$ cat src/rtl/gate_test_pkg.sv
// Shared definitions for the gate test sequencer.
// Contents:
//   FUNC_* codes   - 3-bit gate function selector values
//   TRUTH_TABLE    - expected output per function, bit index = {a,b}
//   state_t        - sequencer FSM state encoding
package gate_test_pkg;

    localparam logic [2:0] FUNC_NOR   = 3'd0;
    localparam logic [2:0] FUNC_NAND  = 3'd1;
    localparam logic [2:0] FUNC_AND   = 3'd2;
    localparam logic [2:0] FUNC_OR    = 3'd3;
    localparam logic [2:0] FUNC_XOR   = 3'd4;
    localparam logic [2:0] FUNC_XNOR  = 3'd5;
    localparam logic [2:0] FUNC_NOT_A = 3'd6;
    localparam logic [2:0] FUNC_BUF_A = 3'd7;

    // Indexed by function code; bit 0 is vector {a,b}=00.
    localparam logic [3:0] TRUTH_TABLE [8] = '{
        4'b0001,    // NOR
        4'b0111,    // NAND
        4'b1000,    // AND
        4'b1110,    // OR
        4'b0110,    // XOR
        4'b1001,    // XNOR
        4'b0011,    // NOT_A
        4'b1100     // BUF_A
    };

    typedef enum logic [1:0] {
        ST_IDLE   = 2'd0,
        ST_DRIVE  = 2'd1,
        ST_REPORT = 2'd2
    } state_t;

endpackage

$ cat src/rtl/sync2.sv
// Two-flop synchronizer for a single asynchronous bit.
// Ports:
//   clk   - destination clock
//   rst_n - asynchronous active-low reset, clears both flops
//   d     - asynchronous input
//   q     - synchronized output (two clk cycles of latency)
module sync2 (
    input  logic clk,
    input  logic rst_n,
    input  logic d,
    output logic q
);

    logic meta;

    always_ff @(posedge clk or negedge rst_n) begin
        if (!rst_n) begin
            meta <= 1'b0;
            q    <= 1'b0;
        end else begin
            meta <= d;
            q    <= meta;
        end
    end

endmodule

$ cat src/rtl/gate_test_sequencer.sv
// Drives the four input vectors of a two-input gate under test, samples its
// output once per vector and reports mismatches against the expected function.
// Ports:
//   clk, rst_n     - clock and asynchronous active-low reset
//   start          - request a run (honoured only in IDLE)
//   func           - expected gate function code, latched at start
//   hold           - cycles per vector (0 behaves as 1), latched at start
//   settle         - sample offset within a vector, latched at start
//   a, b           - stimulus to the gate under test
//   y              - gate output, asynchronous to clk
//   busy, done     - run in progress / one-cycle end-of-run pulse
//   pass, err_cnt, fail_vec - result of the last completed run
//
// state     | meaning
// ----------+-----------------------------------------------------------
// ST_IDLE   | a=b=0, results held, waiting for start
// ST_DRIVE  | applying vector vec for H cycles, sampling y at count S
// ST_REPORT | single cycle: done high, busy drops on the next edge
module gate_test_sequencer
    import gate_test_pkg::*;
#(
    parameter int HOLD_W = 8
) (
    input  logic              clk,
    input  logic              rst_n,
    input  logic              start,
    input  logic [2:0]        func,
    input  logic [HOLD_W-1:0] hold,
    input  logic [HOLD_W-1:0] settle,
    output logic              a,
    output logic              b,
    input  logic              y,
    output logic              busy,
    output logic              done,
    output logic              pass,
    output logic [2:0]        err_cnt,
    output logic [3:0]        fail_vec
);

    state_t            state;
    logic [2:0]        func_q;
    logic [HOLD_W-1:0] hold_last;   // H-1, terminal count of the hold counter
    logic [HOLD_W-1:0] sample_pt;   // S = min(settle, H-1)
    logic [HOLD_W-1:0] hold_cnt;
    logic [1:0]        vec;
    logic              y_sync;

    logic [HOLD_W-1:0] hold_eff_m1;
    logic [HOLD_W-1:0] settle_eff;
    logic              sample_now;
    logic              mismatch;
    logic              vec_end;
    logic [2:0]        err_next;
    logic [3:0]        fail_next;

    sync2 u_sync2 (
        .clk   (clk),
        .rst_n (rst_n),
        .d     (y),
        .q     (y_sync)
    );

    always_comb begin
        hold_eff_m1 = (hold == '0) ? '0 : hold - HOLD_W'(1);
        settle_eff  = (settle > hold_eff_m1) ? hold_eff_m1 : settle;

        sample_now = (state == ST_DRIVE) && (hold_cnt == sample_pt);
        mismatch   = sample_now && (y_sync != TRUTH_TABLE[func_q][vec]);
        vec_end    = (hold_cnt == hold_last);

        err_next  = err_cnt;
        fail_next = fail_vec;
        if (mismatch) begin
            if (err_cnt != 3'd4) begin
                err_next = err_cnt + 3'd1;
            end
            fail_next = fail_vec | (4'b0001 << vec);
        end
    end

    always_ff @(posedge clk or negedge rst_n) begin
        if (!rst_n) begin
            state     <= ST_IDLE;
            func_q    <= '0;
            hold_last <= '0;
            sample_pt <= '0;
            hold_cnt  <= '0;
            vec       <= '0;
            a         <= 1'b0;
            b         <= 1'b0;
            busy      <= 1'b0;
            done      <= 1'b0;
            pass      <= 1'b0;
            err_cnt   <= '0;
            fail_vec  <= '0;
        end else begin
            done <= 1'b0;
            case (state)
                ST_IDLE: begin
                    if (start) begin
                        state     <= ST_DRIVE;
                        func_q    <= func;
                        hold_last <= hold_eff_m1;
                        sample_pt <= settle_eff;
                        hold_cnt  <= '0;
                        vec       <= 2'd0;
                        a         <= 1'b0;
                        b         <= 1'b0;
                        busy      <= 1'b1;
                        pass      <= 1'b0;
                        err_cnt   <= '0;
                        fail_vec  <= '0;
                    end
                end
                ST_DRIVE: begin
                    err_cnt  <= err_next;
                    fail_vec <= fail_next;
                    if (vec_end) begin
                        hold_cnt <= '0;
                        if (vec == 2'd3) begin
                            // Last sample may land on this same edge, so the
                            // verdict uses the updated count.
                            state <= ST_REPORT;
                            done  <= 1'b1;
                            pass  <= (err_next == 3'd0);
                            a     <= 1'b0;
                            b     <= 1'b0;
                        end else begin
                            vec    <= vec + 2'd1;
                            {a, b} <= vec + 2'd1;
                        end
                    end else begin
                        hold_cnt <= hold_cnt + HOLD_W'(1);
                    end
                end
                ST_REPORT: begin
                    busy  <= 1'b0;
                    state <= ST_IDLE;
                end
                default: begin
                    state <= ST_IDLE;
                end
            endcase
        end
    end

endmodule
$ cat config.mk
export PLATFORM = ihp-sg13g2
export DESIGN_NAME = gate_test_sequencer
export DESIGN_NICKNAME = d
export VERILOG_FILES = /design/src/rtl/gate_test_pkg.sv /design/src/rtl/sync2.sv /design/src/rtl/gate_test_sequencer.sv
export SDC_FILE = /design/constraint.sdc
export NUM_CORES = 1
export LEC_CHECK = 0
export BUFFER_PORTS_ARGS = -buffer_cell sg13g2_buf_2
export CORE_UTILIZATION = 45
export DETAILED_ROUTE_END_ITERATION = 8
export GPL_TIMING_DRIVEN = 0
export PLACE_DENSITY = 0.71
export SETUP_SLACK_MARGIN = 0.4
export SLEW_MARGIN = 20
export SYNTH_ARGS = -nofsm -noshare
export SYNTH_HDL_FRONTEND = slang
export SYNTH_HIERARCHICAL = 1
export SYNTH_SLANG_ARGS = --single-unit
$ cat constraint.sdc
create_clock -name clk -period 4.7 [get_ports clk]
set_input_delay 0.94 -clock clk [delete_from_list [all_inputs] [get_ports clk]]
set_output_delay 0.94 -clock clk [all_outputs]
set_load 0.005 [all_outputs]
==> results of run 1 <==
==> cell usage after synthesis, types with 7 or more instances <==
master,count
a21o_1,7
a21oi_1,28
a221oi_1,7
a22oi_1,11
and2_1,9
buf_1,12
dfrbpq_1,45
inv_1,26
nand2_1,27
nand3_1,23
nand4_1,9
nor2_1,35
nor2b_1,12
nor3_1,9
o21ai_1,44
or2_1,7
xnor2_1,16
xor2_1,12
==> layer usage <==
layer	routed length, um	vias up	share of wire [%]
Metal4	429	0	3.9
Metal5	0	-	0
Metal2	5790	1362	53
Metal1	-	1508	-
Metal3	4670	74	43
==> power groups by stage <==
stage | registers (mW) | logic (mW) | clock network, mW
final | 0.710 | 0.294 | 0.157
after global routing | 0.721 | 0.328 | 0.174
after CTS | 0.711 | 0.293 | 0.159
after detailed placement | 0.717 | 0.292 | 0
after global placement | 0.716 | 0.274 | 0
after floorplan | 0.699 | 0.213 | 0
==> kinds of logic (layout without fill, tap and decap cells) <==
logic type                count (synthesis)  in the layout  synth area share, %
and+or+nand+nor                         160            160                 26.3
AOI/OAI and AO/OA                        97             97                 17.2
buffers and inverters                    48            116                 7.44
DFF                                      45             45                 39.5
xor gates and xnor gates                 28             28                 7.28
muxes                                     7              7                 2.31
==> placed cells by master, fill, tap and decap left out, drive strengths merged <==
| cell type | instances |
|---|---|
| and2 | 9 |
| a21o | 7 |
| nand2b | 6 |
| nand4 | 9 |
| nor3 | 11 |
| nand3b | 4 |
| or3 | 5 |
| a221oi | 7 |
| nor2 | 35 |
| mux2 | 7 |
| nand2 | 27 |
| dfrbpq | 45 |
| and4 | 1 |
| inv | 29 |
| xor2 | 12 |
| nor2b | 12 |
| a21oi | 28 |
| buf | 87 |
| or4 | 2 |
| o21ai | 44 |
| nor4 | 6 |
| a22oi | 11 |
| nand3 | 23 |
| or2 | 7 |
| and3 | 3 |
| xnor2 | 16 |
==> sequential cells by signal (all words and copies together), names as in the netlist <==
name,cells
a,1
hold_last,8
fail_vec,4
state,2
err_cnt,3
b,1
done,1
busy,1
u_sync2/meta,1
pass,1
vec,2
u_sync2/q,1
hold_cnt,8
sample_pt,8
func_q,3
==> layout make-up <==
| cell class | count | area, um2 |
|---|---|---|
| clock inverters | 3 | 16.3 |
| fillers | 722 | 5960 |
| multi-input cells | 292 | 2960 |
| repair buffers | 56 | 459 |
| inverters | 26 | 142 |
| plain buffers | 22 | 274 |
| flip-flops and latches | 45 | 2200 |
| clock buffers | 9 | 131 |
==> metrics by stage <==
stage / power, mW / hold WS [ns] / area, um2
after floorplan: 0.912 / 0.184 / 5580
after global placement: 0.990 / 0.192 / 5850
after global routing: 1.22 / 0.203 / 6190
after detailed placement: 1.01 / 0.187 / 6040
after CTS: 1.16 / 0.201 / 6190
final: 1.16 / 0.200 / 6190
==> worst register-to-register path: cells and delay by family, from the launching register on <==
kind                   cells  stage delay [ns]
multiplexers               1             0.15
buffers and inverters      3             0.44
flip-flops                 1             0.22
AO/OA/AOI/OAI              3             0.36
XOR/XNOR                   1             0.15
AND/OR/NAND/NOR            3             0.36
==> final timing paths <==
kind / end / cells after the start
max: sample_pt[6] / 14
min: u_sync2/q / 0
max reg2reg: err_cnt[2] / 11
min reg2reg: u_sync2/q / 0
max in group asynchronous: hold_last[3] / 3
min in group asynchronous: hold_cnt[3] / 2
==> results.yml, run 1 <==
timing:
  fmax_mhz: 376
  relSlewSlack_pct: 86.4
  rsz0062_at_grt: "false"
  skew_ns: 0.00363
  finalHoldViolations: 0
  maxSlewViolCount: 0
  drv_fanout: 0
  fin_ws_ns: 2.04
  fin_crit_sh_pct: 56.5
  tightest_slew_ns: 0.340
  setup_viol: 0
  finalSetupTns_ns: 0
  period_minus_slack_ns: 2.66
cts:
  postCtsSetupRepairBufs: 0
  cts_made_buffers: 9
  h-tree-depth: 3
  cts_hold_buf: 0
  path_clk_slew_ns: 0.04
  cts_sinks: 45
  cts_tree: "done"
  clockBufferDepth: 2
  cts_resized: 0
  insertion_delay_ns: 0.23
  cts_root_buffer: "buf_4"
global_routing:
  gr-usage-metal2_pct: 18.7
  grt_max_degree: 9
  grt.busiest_layer: "Metal2"
  grt_pass1_vias: 2988
  antenna_found_initial: 0
  metal4_usage_pct: 0.259
  metal3_usage_pct: 10.6
  grt.overflow.total: 0
  grt_pass1_wl_mm: 18.0
  gr-usage-all-layers_pct: 7.14
pwr:
  p_sw_mw: 0.294
  swShare_pct: 25.3
  ir_drop_mv: 1.89
  clkPwrFrac_pct: 13.5
  p_seq_share_pct: 61.2
  powerDensity_mw_per_mm2: 187
  internal_power_mw: 0.866
  combPwrFrac_pct: 25.3
  leakage_nw: 398
finish:
  insertedDiodeCount: 0
  nets: 475
  drive_gt1_share_pct: 12.1
  area_growth_pct: 10.9
  post-route-util_pct: 50.9
  final_cells: 453
worst_hold_path:
  hp-start: "u_sync2/meta"
  hold_class: "reg -> reg"
yosys:
  synthesis.nets: 408
  yosysTopAreaCell: "dfrbpq_1"
  synth_top_area_share_pct: 39.5
  ys_top_cells_by_area: "dfrbpq_1, o21ai_1, nor2_1"
  ys_types: 34
  seq_area_frac_synth_pct: 39.5
  synth_area_per_cell_um2: 14.5
  synthCells: 385
  synthFlopType: "dfrbpq_1"
  yosysWarnings: 4
  syn_area_mm2: 0.00558
  ys_ff_latch: 45
placement:
  dp_cells: 441
  dp_hpwl_mm: 8.68
  dp_slack_ns: 1.82
  place.gp.congestion: 0.481
  portBuffers: 29
floorplanning:
  initial_core_util_pct: 45.9
  design.portCount: 35
  die_area_mm2: 0.0214
  design.core.area_mm2: 0.0122
  chipHeight_um: 146
  die_w_um: 146
  rows: 29
  num_tap_cells: 0
worst_setup_path:
  r2r_start: "vec[0]"
  crit_type: "in -> reg"
  crit_path_cell_trace: "buf_16, buf_1, nor4_2, buf_1, and2_1, buf_8, buf_1, or2_1, a22oi_1, nor4_2, and2_1, buf_8, a22oi_1, nand3_1"
  critPathRequiredTime_ns: 4.81
  cp.arrival_ns: 2.77
  critPathMaxStageDelay_ns: 0.31
  reg2reg_setup_slack_ns: 2.92
  slowest_stage: "nor4_2"
  cp-startpoint: "hold[1]"
  cp-start-kind: "input pin"
  crit_fanout: 8
  path_buf_inv: 6
  cp-end-kind: "flop"
  critical_path.top_delay_family: "simple AND/OR/NAND/NOR gates"
  path_common_cell: "buf_1"
routing:
  routed_wl_mm: 10.9
  drt_iter0_drc: 147
  ant_nets: 0
  first_pass_iters: 4
  drc_errors: 0
  via_per_inst: 6.50
  vias: 2944
  wl_per_cell_um: 24.0
job:
  maxCapViolCount: 0
status:
  outcome: "complete, no violations"
No activity file was read; power rests on OpenSTA's default activity.
==> run 2: changes to the inputs <==
Clock period 4.7 ns to 2.7 ns, I/O delays scaled along.
==> run 2 against run 1 <==
Net effect:
- core utilization increased by 0.27 points
- worst hold slack worse by 0.00055 ns
- die area is the same
- critical path depth unchanged
- critical path type unchanged
- critical endpoint is now sample_pt[1]
==> results.yml, run 2 (same netlist as run 1, synthesis figures left out) <==
status:
  outcome: "complete, no violations"
floorplanning:
  design.portCount: 35
  rows: 29
  design.core.area_mm2: 0.0122
  initial_core_util_pct: 45.9
  die_area_mm2: 0.0214
  num_tap_cells: 0
  die_w_um: 146
  chipHeight_um: 146
timing:
  rsz0062_at_grt: "false"
  period_minus_slack_ns: 2.05
  setup_viol: 0
  relSlewSlack_pct: 86.1
  fmax_mhz: 487
  finalHoldViolations: 0
  fin_ws_ns: 0.649
  hold_ws_ns: 0.200
  fin_crit_sh_pct: 76.0
  drv_fanout: 0
  maxSlewViolCount: 0
  tightest_slew_ns: 0.348
  skew_ns: 0.00400
  finalSetupTns_ns: 0
finish:
  area_growth_pct: 11.4
  layout_common_cells: "dfrbpq_1, o21ai_1, buf_1"
  reg.largest.list: "hold_cnt (8), hold_last (8), sample_pt (8)"
  stdcell_area_mm2: 0.00622
  nets: 478
  insertedDiodeCount: 0
  layout_commonest_cell: "dfrbpq_1"
  drive_gt1_share_pct: 12.9
worst_setup_path:
  crit_fanout: 8
  reg2reg_depth: 11
  cp.arrival_ns: 2.16
  critPathRequiredTime_ns: 2.81
  cp-start-kind: "input pin"
  crit_type: "in -> reg"
  cp-end-kind: "flop"
cts:
  path_clk_slew_ns: 0.05
  cts_tree: "done"
  cts_sinks: 45
  h-tree-depth: 3
  insertion_delay_ns: 0.23
  clockBufferDepth: 2
  cts_made_buffers: 9
  cts_root_buffer: "buf_4"
  cts_hold_buf: 0
pwr:
  ir_drop_mv: 3.29
  leakage_nw: 396
  powerDensity_mw_per_mm2: 325
global_routing:
  antenna_found_initial: 0
  grt_pass1_wl_mm: 18.0
  grt_pass1_vias: 2988
  grt_max_degree: 9
  grt.overflow.total: 0
  gr-usage-all-layers_pct: 7.14
routing:
  first_pass_iters: 5
  wl_per_cell_um: 23.9
  drt_iter0_drc: 151
  drc_errors: 0
  vias: 2953
  ant_nets: 0
  via_per_inst: 6.48
  routed_wl_mm: 10.9
placement:
  portBuffers: 29
  dp_slack_ns: 0.216
  place_area_mm2: 0.00604
  place.gp.congestion: 0.481
  dp_hpwl_mm: 8.68
worst_hold_path:
  hold_class: "reg -> reg"
  hold_path_depth: 0
job:
  maxCapViolCount: 0
-- run 2: cell type report --
cell class	count	area [um2]
multi-input cells	292	2970
plain buffers	22	274
repair buffers	59	486
fillers	721	5930
clock buffers	9	131
inverters	26	142
clock inverters	3	16.3
flip-flops and latches	45	2200
-- run 2: where the power goes --
| part | internal (mW) | switching [mW] | total, mW |
|---|---|---|---|
| Sequential | 1.13 | 0.108 | 1.24 |
| Combinational | 0.255 | 0.257 | 0.512 |
| Clock | 0.126 | 0.145 | 0.272 |
| Total | 1.51 | 0.511 | 2.02 |
-- run 2: path summary, 6_finish.rpt --
path | startpoint | slack [ns] | end
worst max-delay path | hold[1] | 0.65 | sample_pt[1]
worst max register to register | vec[0] | 0.92 | err_cnt[2]
worst min-delay path | u_sync2/meta | 0.20 | u_sync2/q
max in group asynchronous | rst_n | 1.74 | hold_last[3]
worst min register to register | u_sync2/meta | 0.20 | u_sync2/q
min in group asynchronous | rst_n | 0.61 | hold_cnt[3]
-- run 2: what timing repair did --
| item | CTS | global route |
|---|---|---|
| setup endpoints to repair | 0 | 7 |
| gates resized for setup | 0 | 2 |
| setup buffers | 0 | 3 |
-- run 2: layer usage --
| layer | vias up | wire (um) | GRT usage, % | part of all wire (%) |
|---|---|---|---|---|
| Metal5 | - | 11 | 0 | 0.10 |
| Metal4 | 2 | 448 | 0.259 | 4.1 |
| Metal3 | 75 | 4670 | 10.6 | 43 |
| Metal2 | 1357 | 5770 | 18.7 | 53 |
| Metal1 | 1519 | - | - | - |
-- run 2: per-stage QoR --
step                      total power, mW  utilization [%]  std cells
final                                2.02             51.2        456
after floorplan                      1.59                -        385
after CTS                            2.02             50.9        453
after global placement               1.72             48.1        414
after global routing                 2.13             51.2        456
after detailed placement             1.76             49.7        441
-- run 2: worst max-delay path: stages --
cell      delay (ns)
buf_16          0.06
buf_1           0.14
nor4_2          0.18
buf_2           0.17
and2_1          0.12
buf_8           0.08
buf_1           0.15
a22oi_1         0.12
and3_1          0.11
nor4_2          0.15
buf_2           0.13
a221oi_1        0.07
o21ai_1         0.07
nand3_1         0.07
==> run 3: changes to the inputs <==
Settings changed: ABC_AREA set to 1, PLACE_DENSITY 0.71 to 0.72.
Clock period 2.7 ns to 2 ns, I/O delays scaled along.
==> run 3 against run 2 <==
Net effect:
- count of clock-buffer cells in the layout is the same
- routed wire length down 14%
- global-route usage down 0.24 points
- combinational power is 6.8% higher
- sequential cell count stayed put
- highest routed layer is now Metal4
- sequential power increased by 24%
- synthesized area down 16%
- critical path type unchanged
- clock skew increased by 0.0023 ns
- core utilization grew 6.7 points
- worst hold slack worse by 0.0032 ns
==> results.yml, run 3 <==
timing:
  tightest_slew_ns: 0.513
  fmax_mhz: 563
  setup_viol: 0
  skew_ns: 0.00630
  finalHoldViolations: 0
  finalSetupTns_ns: 0
  rsz0062_at_grt: "true"
  period_minus_slack_ns: 1.78
  relSlewSlack_pct: 79.5
  hold_ws_ns: 0.197
  drv_fanout: 0
  fin_ws_ns: 0.224
  maxSlewViolCount: 0
  fin_crit_sh_pct: 88.8
finish:
  layout_commonest_cell: "nand2_1"
  area_growth_pct: 23.3
  reg.largest.list: "hold_cnt (8), hold_last (8), sample_pt (8)"
  final_cells: 442
  drive_gt1_share_pct: 20.4
  stdcell_area_mm2: 0.00577
  layout_common_cells: "nand2_1, buf_1, dfrbpq_1"
  insertedDiodeCount: 0
  regArea_mm2: 0.00220
  nets: 464
  fillers: 563
  multi_input_area_mm2: 0.00222
global_routing:
  grt_pass1_vias: 2433
  grt_max_degree: 9
  antenna_found_initial: 0
  gr-usage-all-layers_pct: 6.91
  grt_pass1_wl_mm: 14.8
  grt.overflow.total: 0
cts:
  cts_made_buffers: 9
  clockBufferDepth: 2
  path_clk_slew_ns: 0.05
  h-tree-depth: 3
  cts_sinks: 45
  cts_root_buffer: "buf_4"
  insertion_delay_ns: 0.23
  cts_tree: "done"
placement:
  place.gp.congestion: 0.492
  dp_cells: 382
  portBuffers: 34
  dp_hpwl_mm: 6.63
  place_area_mm2: 0.00509
  dp_slack_ns: -0.250
yosys:
  yosysWarnings: 4
  ys_types: 23
  synth.most_common_cell: "nand2_1"
  synthFlopType: "dfrbpq_1"
  seq_area_frac_synth_pct: 47.1
  synthCells: 334
  ys_top_cells_by_area: "dfrbpq_1, nand2_1, nand3_1"
  synth_area_per_cell_um2: 14.0
  yosysTopAreaCell: "dfrbpq_1"
  synth-compound-area-share_pct: 7.83
  yosys.area_share.simple_pct: 31.0
  syn_area_mm2: 0.00468
  synth_common_cells: "nand2_1, dfrbpq_1, inv_1, nand3_1, nor2_1"
  synthesis.nets: 357
  ys_ff_latch: 45
  synth_comb_area_leader: "simple AND/OR/NAND/NOR gates"
  synth_xor_area_share_pct: 6.83
  synth_top_area_share_pct: 47.1
  muxShareOfSynthArea_pct: 0.388
worst_hold_path:
  hold_class: "reg -> reg"
routing:
  wl_per_cell_um: 21.2
  first_pass_iters: 4
  vias: 2519
  drt_iter0_drc: 211
  via_per_inst: 5.70
  drc_errors: 0
  ant_nets: 0
  routed_wl_mm: 9.36
worst_setup_path:
  slowest_stage: "nand3_1"
  critPathMaxStageDelay_ns: 0.13
  crit_fanout: 8
  crit_type: "in -> reg"
  cp.arrival_ns: 1.89
  critical_path.top_delay_family: "simple AND/OR/NAND/NOR gates"
  path_buf_inv: 5
  critPathRequiredTime_ns: 2.12
  crit_path_cell_trace: "buf_16, nor2_2, nand3_1, buf_1, nor3_2, nand3_1, buf_4, buf_4, nand2_2, a22oi_1, nand2b_1, nor2_2, nand3b_1, buf_4, nand2_2, nand2_2, nand3_1, nand2_1"
  cp-start-kind: "input pin"
  cp-end-kind: "flop"
floorplanning:
  initial_core_util_pct: 47.0
  design.portCount: 35
  die_area_mm2: 0.0188
  num_tap_cells: 0
  die_w_um: 137
  rows: 26
  design.core.area_mm2: 0.00995
  chipHeight_um: 137
status:
  outcome: "complete, no violations"
pwr:
  leakage_nw: 289
  powerDensity_mw_per_mm2: 425
  ir_drop_mv: 3.94
job:
  maxCapViolCount: 0
[run 3: area by class of cell]
class	instances	share of cell area [%]
Multi-Input combinational cell	238	38.6
Sequential cell	45	38.2
Timing Repair Buffer	96	15.0
Inverter	45	4.37
Clock buffer	9	2.26
Buffer	6	1.26
Clock inverter	3	0.283
[run 3: routing by layer]
metal   share of wire [%]  wire (um)  vias up  track usage [%]
Metal1                  -          -     1321                -
Metal2                 54       5040     1094             18.8
Metal3                 40       3750      104             9.86
Metal4                6.1        568        0            0.147
Metal5                  0          0        -                0
[run 3: worst paths after layout]
kind | start | end | slack, ns | cells past startpoint
max | hold[1] | sample_pt[0] | 0.22 | 18
min | u_sync2/meta | u_sync2/q | 0.20 | 0
max reg2reg | state[0] | pass | 0.53 | 12
min reg2reg | u_sync2/meta | u_sync2/q | 0.20 | 0
max in group asynchronous | rst_n | a | 1.17 | 3
min in group asynchronous | rst_n | err_cnt[1] | 0.50 | 2
[run 3: logic make-up (layout without fill, tap and decap cells)]
kind of cell,Yosys count,count (layout)
xor+xnor,22,22
flops,45,45
mux,1,1
compound gates,40,40
buf+inv,51,159
simple gates,175,175
[run 3: power by group]
part / switching [mW] / total (mW) / internal (mW)
Sequential: 0.111 / 1.54 / 1.43
Combinational: 0.281 / 0.547 / 0.266
Clock: 0.193 / 0.363 / 0.170
[run 3: metrics by stage]
stage / util [%] / total power [mW]
4_1_cts: 56.5 / 2.44
3_5_place_dp: 51.1 / 2.06
6_report: 57.9 / 2.45
5_1_grt: 57.9 / 2.59
3_3_place_gp: 50.1 / 2.03
2_1_floorplan: - / 1.88
[run 3: repair_timing]
action / 4_1_cts / 5_1_grt
resized for setup: 17 / 15
hold endpoints to repair: 0 / 0
pin swaps: 23 / 16
hold buffers: 0 / 0
setup buffers: 39 / 9
setup endpoints to repair: 10 / 16
